===== src/rtl/mem_port_arbiter.sv =====
// Single-port memory arbiter, data over fetch with a streak cap (ARB_STATS_EN adds grant counters).
// Grant is combinational, read data returns registered 2 edges after grant; requesters stall by holding req until gnt.
module mem_port_arbiter #(
    parameter int ADDR_W       = 32,
    parameter int DATA_W       = 32,
    parameter int MAX_D_STREAK = 4
) (
    input  logic              clk_i,
    input  logic              reset_i,
    input  logic              if_req_i,
    input  logic [ADDR_W-1:0] if_addr_i,
    output logic              if_gnt_o,
    output logic              if_rvalid_o,
    output logic [DATA_W-1:0] if_rdata_o,
    input  logic              d_req_i,
    input  logic              d_we_i,
    input  logic [ADDR_W-1:0] d_addr_i,
    input  logic [DATA_W-1:0] d_wdata_i,
    output logic              d_gnt_o,
    output logic              d_rvalid_o,
    output logic [DATA_W-1:0] d_rdata_o,
    input  logic              flush_i,
    output logic [ADDR_W-1:0] mem_addr_o,
    output logic [DATA_W-1:0] mem_wdata_o,
    output logic              mem_r_not_w_o,
    input  logic [DATA_W-1:0] mem_rdata_i
`ifdef ARB_STATS_EN
    ,
    output logic [15:0]       if_gnt_cnt_o,
    output logic [15:0]       d_gnt_cnt_o
`endif
);

    localparam logic [1:0] ST_NONE = 2'd0;
    localparam logic [1:0] ST_IF   = 2'd1;
    localparam logic [1:0] ST_D    = 2'd2;
    localparam logic [7:0] STREAK_MAX = 8'(MAX_D_STREAK);

    logic [1:0]        pend_q;
    logic              pend_kill_q;
    logic [7:0]        streak_q;
    logic [ADDR_W-1:0] addr_q;
    logic [DATA_W-1:0] wdata_q;
    logic              fetch_wins;

    always_comb begin
        fetch_wins    = if_req_i && (!d_req_i || (streak_q == STREAK_MAX));
        if_gnt_o      = !reset_i && fetch_wins;
        d_gnt_o       = !reset_i && d_req_i && !fetch_wins;
        mem_r_not_w_o = 1'b1;
        mem_addr_o    = addr_q;
        mem_wdata_o   = wdata_q;
        if (if_gnt_o) begin
            mem_addr_o = if_addr_i;
        end else if (d_gnt_o) begin
            mem_addr_o    = d_addr_i;
            mem_wdata_o   = d_wdata_i;
            mem_r_not_w_o = ~d_we_i;
        end
    end

    always_ff @(posedge clk_i or posedge reset_i) begin
        if (reset_i) begin
            pend_q      <= ST_NONE;
            pend_kill_q <= 1'b0;
            streak_q    <= 8'd0;
            addr_q      <= '0;
            wdata_q     <= '0;
            if_rvalid_o <= 1'b0;
            if_rdata_o  <= '0;
            d_rvalid_o  <= 1'b0;
            d_rdata_o   <= '0;
        end else begin
            // A flush in the grant cycle is remembered so that return is dropped too.
            if (if_gnt_o) begin
                pend_q      <= ST_IF;
                pend_kill_q <= flush_i;
            end else if (d_gnt_o && !d_we_i) begin
                pend_q      <= ST_D;
                pend_kill_q <= 1'b0;
            end else begin
                pend_q      <= ST_NONE;
                pend_kill_q <= 1'b0;
            end

            addr_q  <= mem_addr_o;
            wdata_q <= mem_wdata_o;

            if (if_gnt_o || !if_req_i) begin
                streak_q <= 8'd0;
            end else if (d_gnt_o && (streak_q != STREAK_MAX)) begin
                streak_q <= streak_q + 8'd1;
            end

            if_rvalid_o <= (pend_q == ST_IF) && !pend_kill_q && !flush_i;
            if ((pend_q == ST_IF) && !pend_kill_q && !flush_i) begin
                if_rdata_o <= mem_rdata_i;
            end

            d_rvalid_o <= (pend_q == ST_D);
            if (pend_q == ST_D) begin
                d_rdata_o <= mem_rdata_i;
            end
        end
    end

`ifdef ARB_STATS_EN
    always_ff @(posedge clk_i or posedge reset_i) begin
        if (reset_i) begin
            if_gnt_cnt_o <= 16'd0;
            d_gnt_cnt_o  <= 16'd0;
        end else begin
            if (if_gnt_o && (if_gnt_cnt_o != 16'hFFFF)) begin
                if_gnt_cnt_o <= if_gnt_cnt_o + 16'd1;
            end
            if (d_gnt_o && (d_gnt_cnt_o != 16'hFFFF)) begin
                d_gnt_cnt_o <= d_gnt_cnt_o + 16'd1;
            end
        end
    end
`endif

endmodule


===== config.mk =====
export PLATFORM = asap7
export DESIGN_NAME = mem_port_arbiter
export DESIGN_NICKNAME = d
export VERILOG_FILES = /design/src/rtl/mem_port_arbiter.sv
export SDC_FILE = /design/constraint.sdc
export NUM_CORES = 1
export LEC_CHECK = 0
export BUFFER_PORTS_ARGS = -buffer_cell BUFx4_ASAP7_75t_R
export CORE_UTILIZATION = 47
export CORNER = BC
export CTS_CLUSTER_SIZE = 20
export DETAILED_ROUTE_END_ITERATION = 6
export PLACE_DENSITY = 0.79
export SKIP_CTS_REPAIR_TIMING = 1
export SYNTH_ARGS = -nofsm -noshare
export SYNTH_HDL_FRONTEND = slang
export SYNTH_SLANG_ARGS = --single-unit

===== constraint.sdc =====
# times in ps, capacitances in fF
create_clock -name clk_i -period 321 [get_ports clk_i]
set_input_delay 32.1 -clock clk_i [delete_from_list [all_inputs] [get_ports clk_i]]
set_output_delay 32.1 -clock clk_i [all_outputs]
set_load 0.5 [all_outputs]

-- After elaboration in Yosys (flattened, before gate mapping)
Index checks and enable logic that the tools add are counted.
- register bits after elaboration: 141
- output and inout port bits: 133
- logic and storage cells: 44
- add/subtract/negate cells: 1
- eq/ne operators: 4
- mux-type cells: 11
- bitwise logic cells: 1
- reduce and logical (&&, ||, !) cells: 18
- operators by type and width (kind ; count):
    32-bit 2-to-1 mux ; 4
    8-bit 2-to-1 mux ; 2
    8-bit by 1-bit adder with 8-bit output (second input constant) ; 1
    8-bit by 3-bit equality test with 1-bit output (second input constant) ; 1
    1-bit logical AND ; 8
    8-bit by 3-bit != test with 1-bit output (second input constant) ; 1
    1-bit zero test ; 7
    2-bit 2-to-1 mux ; 2
    1-bit 2-to-1 mux ; 3
    2-bit by 1-bit equality test with 1-bit output (second input constant) ; 1
    2-bit equality test (second input constant) ; 1
    1-bit logical OR ; 2
    2-bit nonzero test ; 1
    1-bit NOT ; 1

-- Depth between registers and ports, before layout
Gate-level depths: netlist of run 1.
- depth after elaboration: 8
- mapped depth: 8
- mapped depth without buffers: 5

-- Worst setup path before layout of run 1
No wires, ideal clock.
- kind: input to output
- start point: input reset_i
- end point: output mem_addr_o[11]
- data arrival time: 326.5 ps
- setup slack: -37.6 ps
- cell stages on the path: 7
- path buffers: 2
- cells stage by stage: BUFx3 > INVx2 > AND2x2 > OAI21x1 > INVx4 > BUFx6f > AO22x2
- elaborated cells between the ends (all ways): 6
- classes of those cells: mux: 2; reduce/logical: 4
- RTL lines (what ; line ; source):
    start, declared ; 9 ; input logic reset_i,
    1-bit zero test (no source line) ; -- ;
    1-bit logical AND ; 48 ; if_gnt_o = !reset_i && fetch_wins;
    named net if_gnt_o ; 12 ; output logic if_gnt_o,
    32-bit 2-to-1 mux ; 53 ; if (if_gnt_o) begin
    end, declared ; 23 ; output logic [ADDR_W-1:0] mem_addr_o,
The timed path passes the listed nets, and every way through them passes these cells.

-- Final worst setup path of run 1
- start point: register streak_q[3]
- end point: output mem_addr_o[23]
- word-level cells in the longest chain between the ends: 7
- elaborated cells between the ends (all ways): 8
- classes of those cells: eq/ne: 1; mux: 2; reduce/logical: 5
- ends and longest elaborated chain (what ; line ; source):
    start, declared ; 41 ; logic [7:0] streak_q;
    start signal, assigned ; 92 ; streak_q <= streak_q + 8'd1;
    8-bit by 3-bit equality test with 1-bit output * ; 47 ; fetch_wins = if_req_i && (!d_req_i || (streak_q == STREAK_MAX));
    1-bit logical OR * ; 47 ;
    1-bit logical AND * ; 47 ;
    1-bit zero test ; 49 ; d_gnt_o = !reset_i && d_req_i && !fetch_wins;
    1-bit logical AND ; 49 ;
    32-bit 2-to-1 mux ; 55 ; end else if (d_gnt_o) begin
    32-bit 2-to-1 mux * ; 53 ;
Mark *: on every way between the ends. The rest lies on a longest branch, timed or not.

==> results of run 1 <==
==> Yosys cell counts <==
cell,instances,area [µm²]
AO22x1,3,0.394
OR3x1,4,0.350
XNOR2x2,1,0.160
OA21x2,96,9.80
AND2x2,3,0.262
INVx1,77,3.37
OAI21x1,66,7.70
INVx2,2,0.117
AND4x1,4,0.408
XOR2x2,4,0.642
AO211x2,1,0.233
OA211x2,32,3.73
BUFx3,4,0.350
OR2x2,34,2.97
AND4x2,1,0.117
AND5x2,1,0.292
TIEHIx1,1,0.0437
AND5x1,1,0.117
OR4x1,3,0.306
DFFASRHQNx1,141,53.5
BUFx4f,4,0.467
NAND2x1,4,0.350
AOI21x1,1,0.117
BUFx2,34,2.48
INVx4,1,0.0875
AO22x2,28,4.08
NOR2x1,1,0.0875
BUFx6f,5,0.729
AND3x1,7,0.612
AO21x1,33,2.89
==> layout make-up <==
class,count,area (µm²)
well taps,104,3.03
flip-flops and latches,141,53.5
clock inverters,11,0.991
repair buffers,457,41.5
multi-input cells,328,35.8
tie cells,141,6.17
repair inverters,1,0.0729
inverters,80,3.60
fillers,908,52.4
clock buffers,21,3.92
==> power by group through the flow <==
stage	clock (mW)	sequential (mW)	combinational, mW
2_1_floorplan	0	0.773	0.321
3_3_place_gp	0	0.774	0.600
3_5_place_dp	0	0.776	0.605
4_1_cts	0.649	0.764	0.607
5_1_grt	0.671	0.768	0.684
6_report	0.646	0.763	0.656
==> layer usage <==
metal	global-route usage	wire (µm)	vias up
M7	0	0	-
M4	0.0741	398	128
M1	-	-	3030
M5	0.0331	102	2
M6	0	0	0
M2	0.232	839	4406
M3	0.189	1210	654
==> path summary, 6_finish.rpt <==
kind	start	endpoint	slack, ps
min reg2reg	wdata_q[0]$_DFF_PP0_	wdata_q[0]$_DFF_PP0_	46
min in group asynchronous	reset_i	streak_q[2]$_DFFE_PP0P_	11
max in group asynchronous	reset_i	wdata_q[13]$_DFF_PP0_	262
min	mem_rdata_i[27]	d_rdata_o[27]$_DFFE_PP0P_	2
max	streak_q[3]$_DFFE_PP0P_	mem_addr_o[23]	10
max reg2reg	streak_q[3]$_DFFE_PP0P_	pend_kill_q$_DFF_PP0_	98
==> state kept, by name, indices dropped and copies added, names as in the netlist <==
register / count
addr_q: 32
d_rdata_o: 32
d_rvalid_o: 1
if_rdata_o: 32
if_rvalid_o: 1
pend_kill_q: 1
pend_q: 2
streak_q: 8
wdata_q: 32
==> kinds of logic (layout without fill, tap and decap cells) <==
family / after synthesis / after routing / share of synthesized area
other: 1 / 141 / 0.000452
AO/OA/AOI/OAI: 260 / 260 / 0.299
XOR/XNOR: 5 / 5 / 0.00829
flip-flops: 141 / 141 / 0.553
buffers and inverters: 127 / 570 / 0.0785
AND/OR/NAND/NOR: 63 / 63 / 0.0608
==> tightest hold or removal path, cell delays in order <==
cell and delay (ps):
BUFx2 11, BUFx4 17, OA21x2 16
==> metrics by stage <==
stage	instances	util	power [mW]	cell area, µm²
after floorplan	737	-	1.09	103
after global placement	1074	0.649	1.37	130
after detailed placement	1074	0.649	1.38	130
after CTS	1106	0.673	2.02	135
after global routing	1284	0.739	2.12	148
final	1284	0.739	2.07	148
==> layout by cell type (no fill, tap or decap), types with 4 or more instances in the layout <==
master,count
BUFx4,267
BUFx2,175
DFFASRHQNx1,141
TIEHIx1,141
OA21x2,96
INVx1,77
OAI21x1,66
AO21x1,33
OR2x2,33
OA211x2,32
AO22x2,28
BUFx10,16
BUFx3,15
AND3x1,7
INVx5,5
INVx4,5
AND4x1,4
INVx3,4
OR3x1,4
XOR2x2,4
==> results_dict.tcl, run 1 <==
set metrics [dict create \
    grt-ovfl-total 0 \
    grt_use_total 0.106 \
    detail_route.wirelength_um 2550 \
    crit_path_max_incr_delay_ps 53 \
    place_hpwl_um 1690 \
    fin_skew_ps 3.36 \
    max_freq_mhz 3210 \
    design.core.area_um2 201 \
    route.detailed.drc 0 \
    grt_setup_unrepaired "no" \
    ff2ff_path_depth 7 \
    drive_above_1_share 0.590 \
    chipHeight_um 16.3 \
    final_nets 1301 \
    seq_area_frac_synth 0.553 \
    finalSetupTns_ps 0 \
    critical_path.endpoint_type "output pin" \
    place.port_buffers 266 \
    timing.final.setup_violations 0 \
    area.growth.synth_to_final_pct 53.5 \
    power_frac_seq 0.370 \
    layout_setup_ws_ps 9.93 \
    intPower_mw 1.50 \
    reg_clk_slew_reported_paths_ps 12 \
    final_hold_viol_count 0 \
    rows 52 \
    critPathSlowestCell "DFFASRHQNx1" \
    timing.critical_path.cells "AND4x1, AND4x2, OAI21x1, INVx5, AO22x1, BUFx4" \
    drv_cap 0 \
    total_of_flip_flops_plus_latches_after_synthesis 141 \
    leakage_power_nw 76.5 \
    hold-worst-slack_ps 2.22 \
    clock_sink_count 141 \
    synth-warning-count 1 \
    p_clk_frac 0.313 \
    combPwrFrac 0.318 \
    io_pins 267 \
    grt_max_degree 95 \
    run_status "finished clean" \
    peakVddDrop_uv 5100 \
    floorplan.initialDensity 0.481 \
    avg_wl_per_cell_um 1.99 \
    mappedNetlistArea_um2 96.7 \
    grt_first_pass_wirelength_um 3600 \
    violation_count_after_the_first_detailed_routing_iteration 198 \
    syn_area_per_cell_um2 0.162 \
    maxSlewViolCount 0 \
    tritoncts "built" \
    power_per_cell_area_mw_per_mm2 13900 \
    critical_path_buf_inv_count 2 \
    routed_via_density 6.40 \
    numCtsBuffers 17 \
    timing_worst_setup_path_type "register to output pin" \
    globalplace.congestion 0.571 \
    die_area_um2 267 \
    antenna_left 0 \
    hold_class "primary input to register" \
    synth_cell_type_count 30 \
    detailroute.via_count 8220 \
    number_of_cells_on_the_worst_hold_path 3 \
    ctsRootBufferMaster "BUFx4" \
    die_width_um 16.3 \
    timing.critical_path.arrival_ps 279 \
    slew-limit-headroom 0.528 \
    htree_num_levels 4 \
    worst_pin_slew_ps 151 \
    clk_path_buf_depth 2 \
    detailedPlace.worstSlack_ps 57.9 \
    via_count_of_the_first_global_routing_pass 6860 \
    cp_num_cells 6 \
    post_synth_inst_count 597 \
    antennaDiodeCount 0 \
    switching_share 0.273 \
    clock_latency_ps 61 \
    first_pass_iters 3 \
    worst-path-max-fanout 17 \
    timing.final.crit_share 0.969 \
    timing.critical_path.from_type "register" \
    path_delay_family "simple AND/OR/NAND/NOR gates" \
    finalWorstPathRequiredPeriod_ps 311 \
    critPathRequiredTime_ps 289 \
    switching_power_mw 0.564 \
]
Note: power is estimated with default switching activity, not from simulation.
==> inputs of run 2 (changes only) <==
--- a/config.mk
+++ b/config.mk
@@ -6,10 +6,10 @@
 export NUM_CORES = 1
 export LEC_CHECK = 0
-export BUFFER_PORTS_ARGS = -buffer_cell BUFx4_ASAP7_75t_R
-export CORE_UTILIZATION = 47
+export CORE_UTILIZATION = 51
 export CORNER = BC
 export CTS_CLUSTER_SIZE = 20
 export DETAILED_ROUTE_END_ITERATION = 6
-export PLACE_DENSITY = 0.79
+export DONT_BUFFER_PORTS = 1
+export PLACE_DENSITY = 0.71
 export SKIP_CTS_REPAIR_TIMING = 1
 export SYNTH_ARGS = -nofsm -noshare
==> constraint.sdc (replaced) <==
# times in ps, capacitances in fF
create_clock -name clk_i -period 321 [get_ports clk_i]
set_input_delay 64.2 -clock clk_i [delete_from_list [all_inputs] [get_ports clk_i]]
set_output_delay 64.2 -clock clk_i [all_outputs]
set_load 0.5 [all_outputs]
==> run 2 against run 1 <==
Hold slack lost 0.093 ps; clock power grew 5.3%; utilization shrank 13 points; critical path depth is the same; cell area shrank 24%; clock skew grew 2.1 ps; non-clock buffer count shrank 404; global-route usage shrank 0.50 points; routed wire length shrank 15%; via count shrank 21%; critical path type unchanged; largest power group unchanged.
==> results_dict.tcl, run 2 (synthesis results as in run 1) <==
set metrics [dict create \
    run_status "finished clean" \
    peakVddDrop_uv 4790 \
    leakage_power_nw 49.7 \
    max_freq_mhz 3210 \
    p_clk_frac 0.377 \
    drive_above_1_share 0.376 \
    grt-ovfl-total 0 \
    clk_path_buf_depth 2 \
    floorplan.initialDensity 0.522 \
    avg_wl_per_cell_um 2.48 \
    switching_power_mw 0.500 \
    timing_worst_setup_path_type "register to output pin" \
    worst_pin_slew_ps 161 \
    slew-limit-headroom 0.497 \
    hold_class "primary input to async pin" \
    final_hold_viol_count 0 \
    tritoncts "built" \
    design.core.area_um2 185 \
    power_frac_seq 0.424 \
    intPower_mw 1.30 \
    detail_route.wirelength_um 2170 \
    timing.final.setup_violations 0 \
    m4RoutedLength_um 359 \
    chipHeight_um 15.8 \
    globalplace.congestion 0.577 \
    layout_setup_ws_ps 9.23 \
    area.growth.synth_to_final_pct 16.0 \
    place.port_buffers 0 \
    via_count_of_the_first_global_routing_pass 5863 \
    first_pass_iters 4 \
    die_width_um 15.8 \
    dr_wl_m3_um 958 \
    layout.cell_area.non_filler_um2 112 \
    detailroute.via_count 6471 \
    antenna_left 0 \
    grt_first_pass_wirelength_um 3180 \
    drv_cap 0 \
    timing.critical_path.arrival_ps 248 \
    htree_num_levels 4 \
    clock_latency_ps 66 \
    grt_max_degree 100 \
    grt_use_total 0.101 \
    detailedPlace.worstSlack_ps 34.1 \
    layout_common_cells "DFFASRHQNx1, TIEHIx1, OA21x2" \
    switching_share 0.277 \
    worst-path-max-fanout 15 \
    routed_via_density 7.39 \
    timing.final.crit_share 0.971 \
    power_per_cell_area_mw_per_mm2 16100 \
    violation_count_after_the_first_detailed_routing_iteration 213 \
    fill_cells 902 \
    io_pins 267 \
    finalWorstPathRequiredPeriod_ps 312 \
    antennaDiodeCount 0 \
    reg_clk_slew_reported_paths_ps 13 \
    maxSlewViolCount 0 \
    critPathRequiredTime_ps 257 \
    combPwrFrac 0.199 \
    placedInstanceArea_um2 103 \
    clock_sink_count 141 \
    die_area_um2 249 \
    final_nets 897 \
    detail_route.wirelength.m2_um 660 \
    critical_path.endpoint_type "output pin" \
    fin_skew_ps 5.47 \
    ctsRootBufferMaster "BUFx4" \
    rows 50 \
    numCtsBuffers 17 \
    route.detailed.drc 0 \
    fin_util 0.606 \
    timing.critical_path.from_type "register" \
    place_hpwl_um 1540 \
]
run 2: cell types whose count changed in the layout (fill, tap and decap cells not counted):
cell,change
INVx4,-2
BUFx12,+2
BUFx4f,-1
BUFx4,-266
BUFx6f,+4
INVx6,+1
INVx3,-2
BUFx2,-137
INVx5,-1
BUFx3,-4
CKINVDCx5p33,+2
run 2: worst paths after layout:
kind | start | end | slack (ps) | cells past startpoint
min reg2reg | wdata_q[8]$_DFF_PP0_ | wdata_q[8]$_DFF_PP0_ | 46 | 2
max reg2reg | pend_q[1]$_DFF_PP0_ | if_rdata_o[19]$_DFFE_PP0P_ | 100 | 5
min | reset_i | addr_q[25]$_DFF_PP0_ | 2 | 1
min in group clk_i | mem_rdata_i[9] | d_rdata_o[9]$_DFFE_PP0P_ | 3 | 1
max in group asynchronous | reset_i | d_rdata_o[26]$_DFFE_PP0P_ | 231 | 2
max | streak_q[3]$_DFFE_PP0P_ | mem_addr_o[13] | 9 | 6
run 2: area by class of cell:
class	instances	area, µm²	area share
tap	100	2.92	0.0260
timing repair inverter	1	0.0729	0.000650
multi-input combinational	328	35.8	0.319
clock inverter	9	1.28	0.0114
inverter	80	3.65	0.0325
sequential	141	53.5	0.477
timing repair buffer	53	4.46	0.0398
clock buffer	23	4.39	0.0391
tie	141	6.17	0.0550
run 2: critical path, stage by stage (launching register included):
cell and delay (ps):
DFFASRHQNx1 49, AND4x1 30, AND4x2 34, OAI21x1 10, BUFx6f 18, INVx3 17
AO22x2 24
run 2: through the flow:
step / TNS [ps] / power [mW] / hold slack (ps) / cells
after floorplan: 0 / 1.09 / 44.5 / 737
after global placement: 0 / 1.12 / 45.9 / 801
after detailed placement: 0 / 1.13 / 46.3 / 801
after CTS: -789 / 1.80 / -8.21 / 833
after global routing: -4.96 / 1.85 / 0.254 / 876
final: 0 / 1.80 / 2.13 / 876
run 2: metal layers:
layer | global-route usage | vias up | part of all wire
M5 | 0.0563 | 0 | 0.089
M7 | 0 | - | 0
M1 | - | 2222 | -
M4 | 0.0603 | 166 | 0.17
M3 | 0.180 | 610 | 0.44
M2 | 0.209 | 3473 | 0.30
M6 | 0 | 0 | 0
run 2: power by group through the flow:
stage | Combinational [mW] | Sequential [mW] | Clock (mW)
2_1_floorplan | 0.321 | 0.772 | 0
3_3_place_gp | 0.345 | 0.775 | 0
3_5_place_dp | 0.349 | 0.776 | 0
4_1_cts | 0.350 | 0.765 | 0.685
5_1_grt | 0.379 | 0.768 | 0.706
6_report | 0.360 | 0.764 | 0.680
==> inputs of run 3 (changes only) <==
PLACE_DENSITY = 0.69   (was 0.71)
clock period = 380 ps   (was 321 ps; I/O delays follow)
==> run 3 against run 2 <==
Sequential cell count unchanged; clock power decreased by 19%; hold slack improved by 7.3 ps; die area unchanged; final cell count decreased by 5.5%; count of clock-buffer cells in the layout decreased by 1; combinational power decreased by 18%; cell area decreased by 4.0%; global-route usage decreased by 0.17 points; sequential power decreased by 16%; critical path depth decreased by 2.
==> results_dict.tcl, run 3 (synthesis results as in run 1) <==
set metrics [dict create \
    run_status "finished clean" \
    worst-path-max-fanout 31 \
    grt_use_total 0.0994 \
    chipHeight_um 15.8 \
    grt-ovfl-total 0 \
    violation_count_after_the_first_detailed_routing_iteration 168 \
    final_hold_viol_count 0 \
    design_power_total_mw 1.49 \
    instances_no_fill 828 \
    switching_power_mw 0.404 \
    layout_setup_ws_ps 25.0 \
    intPower_mw 1.09 \
    reg2reg_from "pend_q[0]$_DFF_PP0_" \
    floorplan.initialDensity 0.522 \
    crit_path_max_incr_delay_ps 53 \
    tritoncts "built" \
    clk_path_buf_depth 2 \
    grt_setup_unrepaired "no" \
    power_frac_seq 0.433 \
    layout_common_cells "DFFASRHQNx1, TIEHIx1, OA21x2" \
    timing.critical_path.arrival_ps 279 \
    timing_worst_setup_path_type "register to output pin" \
    post-place-cells 798 \
    ctsRootBufferMaster "BUFx4" \
    leakage_power_nw 46.1 \
    timing.critical_path.from_type "register" \
    fill_cells 939 \
    timing.critical_path.cells "AND4x1, AND4x2, NAND2x1, AO22x2" \
    final_nets 851 \
    grt_first_pass_wirelength_um 3130 \
    detailroute.via_count 6199 \
    finalSetupTns_ps 0 \
    drive_above_1_share 0.334 \
    antennaDiodeCount 0 \
    route.detailed.drc 0 \
    detail_route.wirelength_um 2050 \
    routed_via_density 7.49 \
    fin_skew_ps 3.08 \
    timing.final.setup_violations 0 \
    globalplace.congestion 0.559 \
    worst_setup_path_startpoint "streak_q[3]$_DFFE_PP0P_" \
    rows 50 \
    peakVddDrop_uv 4090 \
    finalWorstPathRequiredPeriod_ps 355 \
    storage_cell_area_um2 53.5 \
    combPwrFrac 0.197 \
    min_from "d_we_i" \
    antenna_left 0 \
    layout.cell_area.non_filler_um2 108 \
    die_width_um 15.8 \
    p_clk_frac 0.369 \
    area.growth.synth_to_final_pct 11.3 \
    first_pass_iters 4 \
    critPathRequiredTime_ps 304 \
    worst_pin_slew_ps 207 \
    critPathSlowestCell "DFFASRHQNx1" \
    reg_clk_slew_reported_paths_ps 11 \
    io_pins 267 \
    power_per_cell_area_mw_per_mm2 13800 \
    multi_input_comb_area_um2 35.7 \
    clock_latency_ps 61 \
    placedInstanceArea_um2 103 \
    design.core.area_um2 185 \
    numCtsBuffers 17 \
    detailedPlace.worstSlack_ps 59.0 \
    critical_path.endpoint_type "output pin" \
    via_count_of_the_first_global_routing_pass 5891 \
    switching_share 0.271 \
    place.port_buffers 0 \
    clock_sink_count 141 \
    timing.final.crit_share 0.934 \
    htree_num_levels 4 \
    hold_class "primary input to register" \
    maxSlewViolCount 0 \
    die_area_um2 249 \
    slew-limit-headroom 0.354 \
    grt_max_degree 106 \
    place_hpwl_um 1490 \
    avg_wl_per_cell_um 2.47 \
    max_freq_mhz 2820 \
    drv_cap 0 \
]
==> run 3: worst paths after layout <==
path                                              end  slack (ps)  cells after the start
min reg2reg                     wdata_q[17]$_DFF_PP0_          46                      2
min                               pend_q[1]$_DFF_PP0_           9                      1
max reg2reg                if_rdata_o[12]$_DFFE_PP0P_         136                      3
max in group asynchronous  if_rdata_o[28]$_DFFE_PP0P_         228                      2
min in group asynchronous         addr_q[0]$_DFF_PP0_          34                      1
max                                    mem_addr_o[18]          25                      4
==> run 3: power by group through the flow <==
stage | combinational (mW) | sequential [mW] | clock (mW)
2_1_floorplan | 0.271 | 0.652 | 0
3_3_place_gp | 0.291 | 0.655 | 0
5_1_grt | 0.309 | 0.649 | 0.575
6_report | 0.294 | 0.645 | 0.550
4_1_cts | 0.296 | 0.646 | 0.557
3_5_place_dp | 0.295 | 0.656 | 0
==> run 3: per-stage QoR <==
| step | utilization | hold WS (ps) |
|---|---|---|
| final | 0.581 | 9.46 |
| after CTS | 0.581 | 7.84 |
| after global routing | 0.581 | 6.66 |
| after global placement | 0.555 | 46.0 |
| after detailed placement | 0.555 | 46.4 |
| after floorplan | - | 44.5 |
==> run 3: per-layer routing <==
metal / GRT usage / up-vias / routed length [µm] / share of wire
M1: - / 2128 / - / -
M2: 0.200 / 3373 / 628 / 0.31
M3: 0.188 / 535 / 938 / 0.46
M4: 0.0650 / 161 / 327 / 0.16
M5: 0.0425 / 2 / 154 / 0.075
M6: 0 / 0 / 0 / 0
M7: 0 / - / 0 / 0
==> run 3: area by class of cell <==
cell class	count	share of cell area
flip-flops and latches	141	0.496
multi-input cells	328	0.331
tie cells	141	0.0573
clock buffers	22	0.0401
inverters	80	0.0334
well taps	100	0.0271
repair buffers	8	0.00812
clock inverters	8	0.00623
==> run 3: critical path, delay by kind of cell (launching register included) <==
kind             cells  cell delay [ps]
AO/OA/AOI/OAI        1               42
flip-flops           1               53
AND/OR/NAND/NOR      3              111
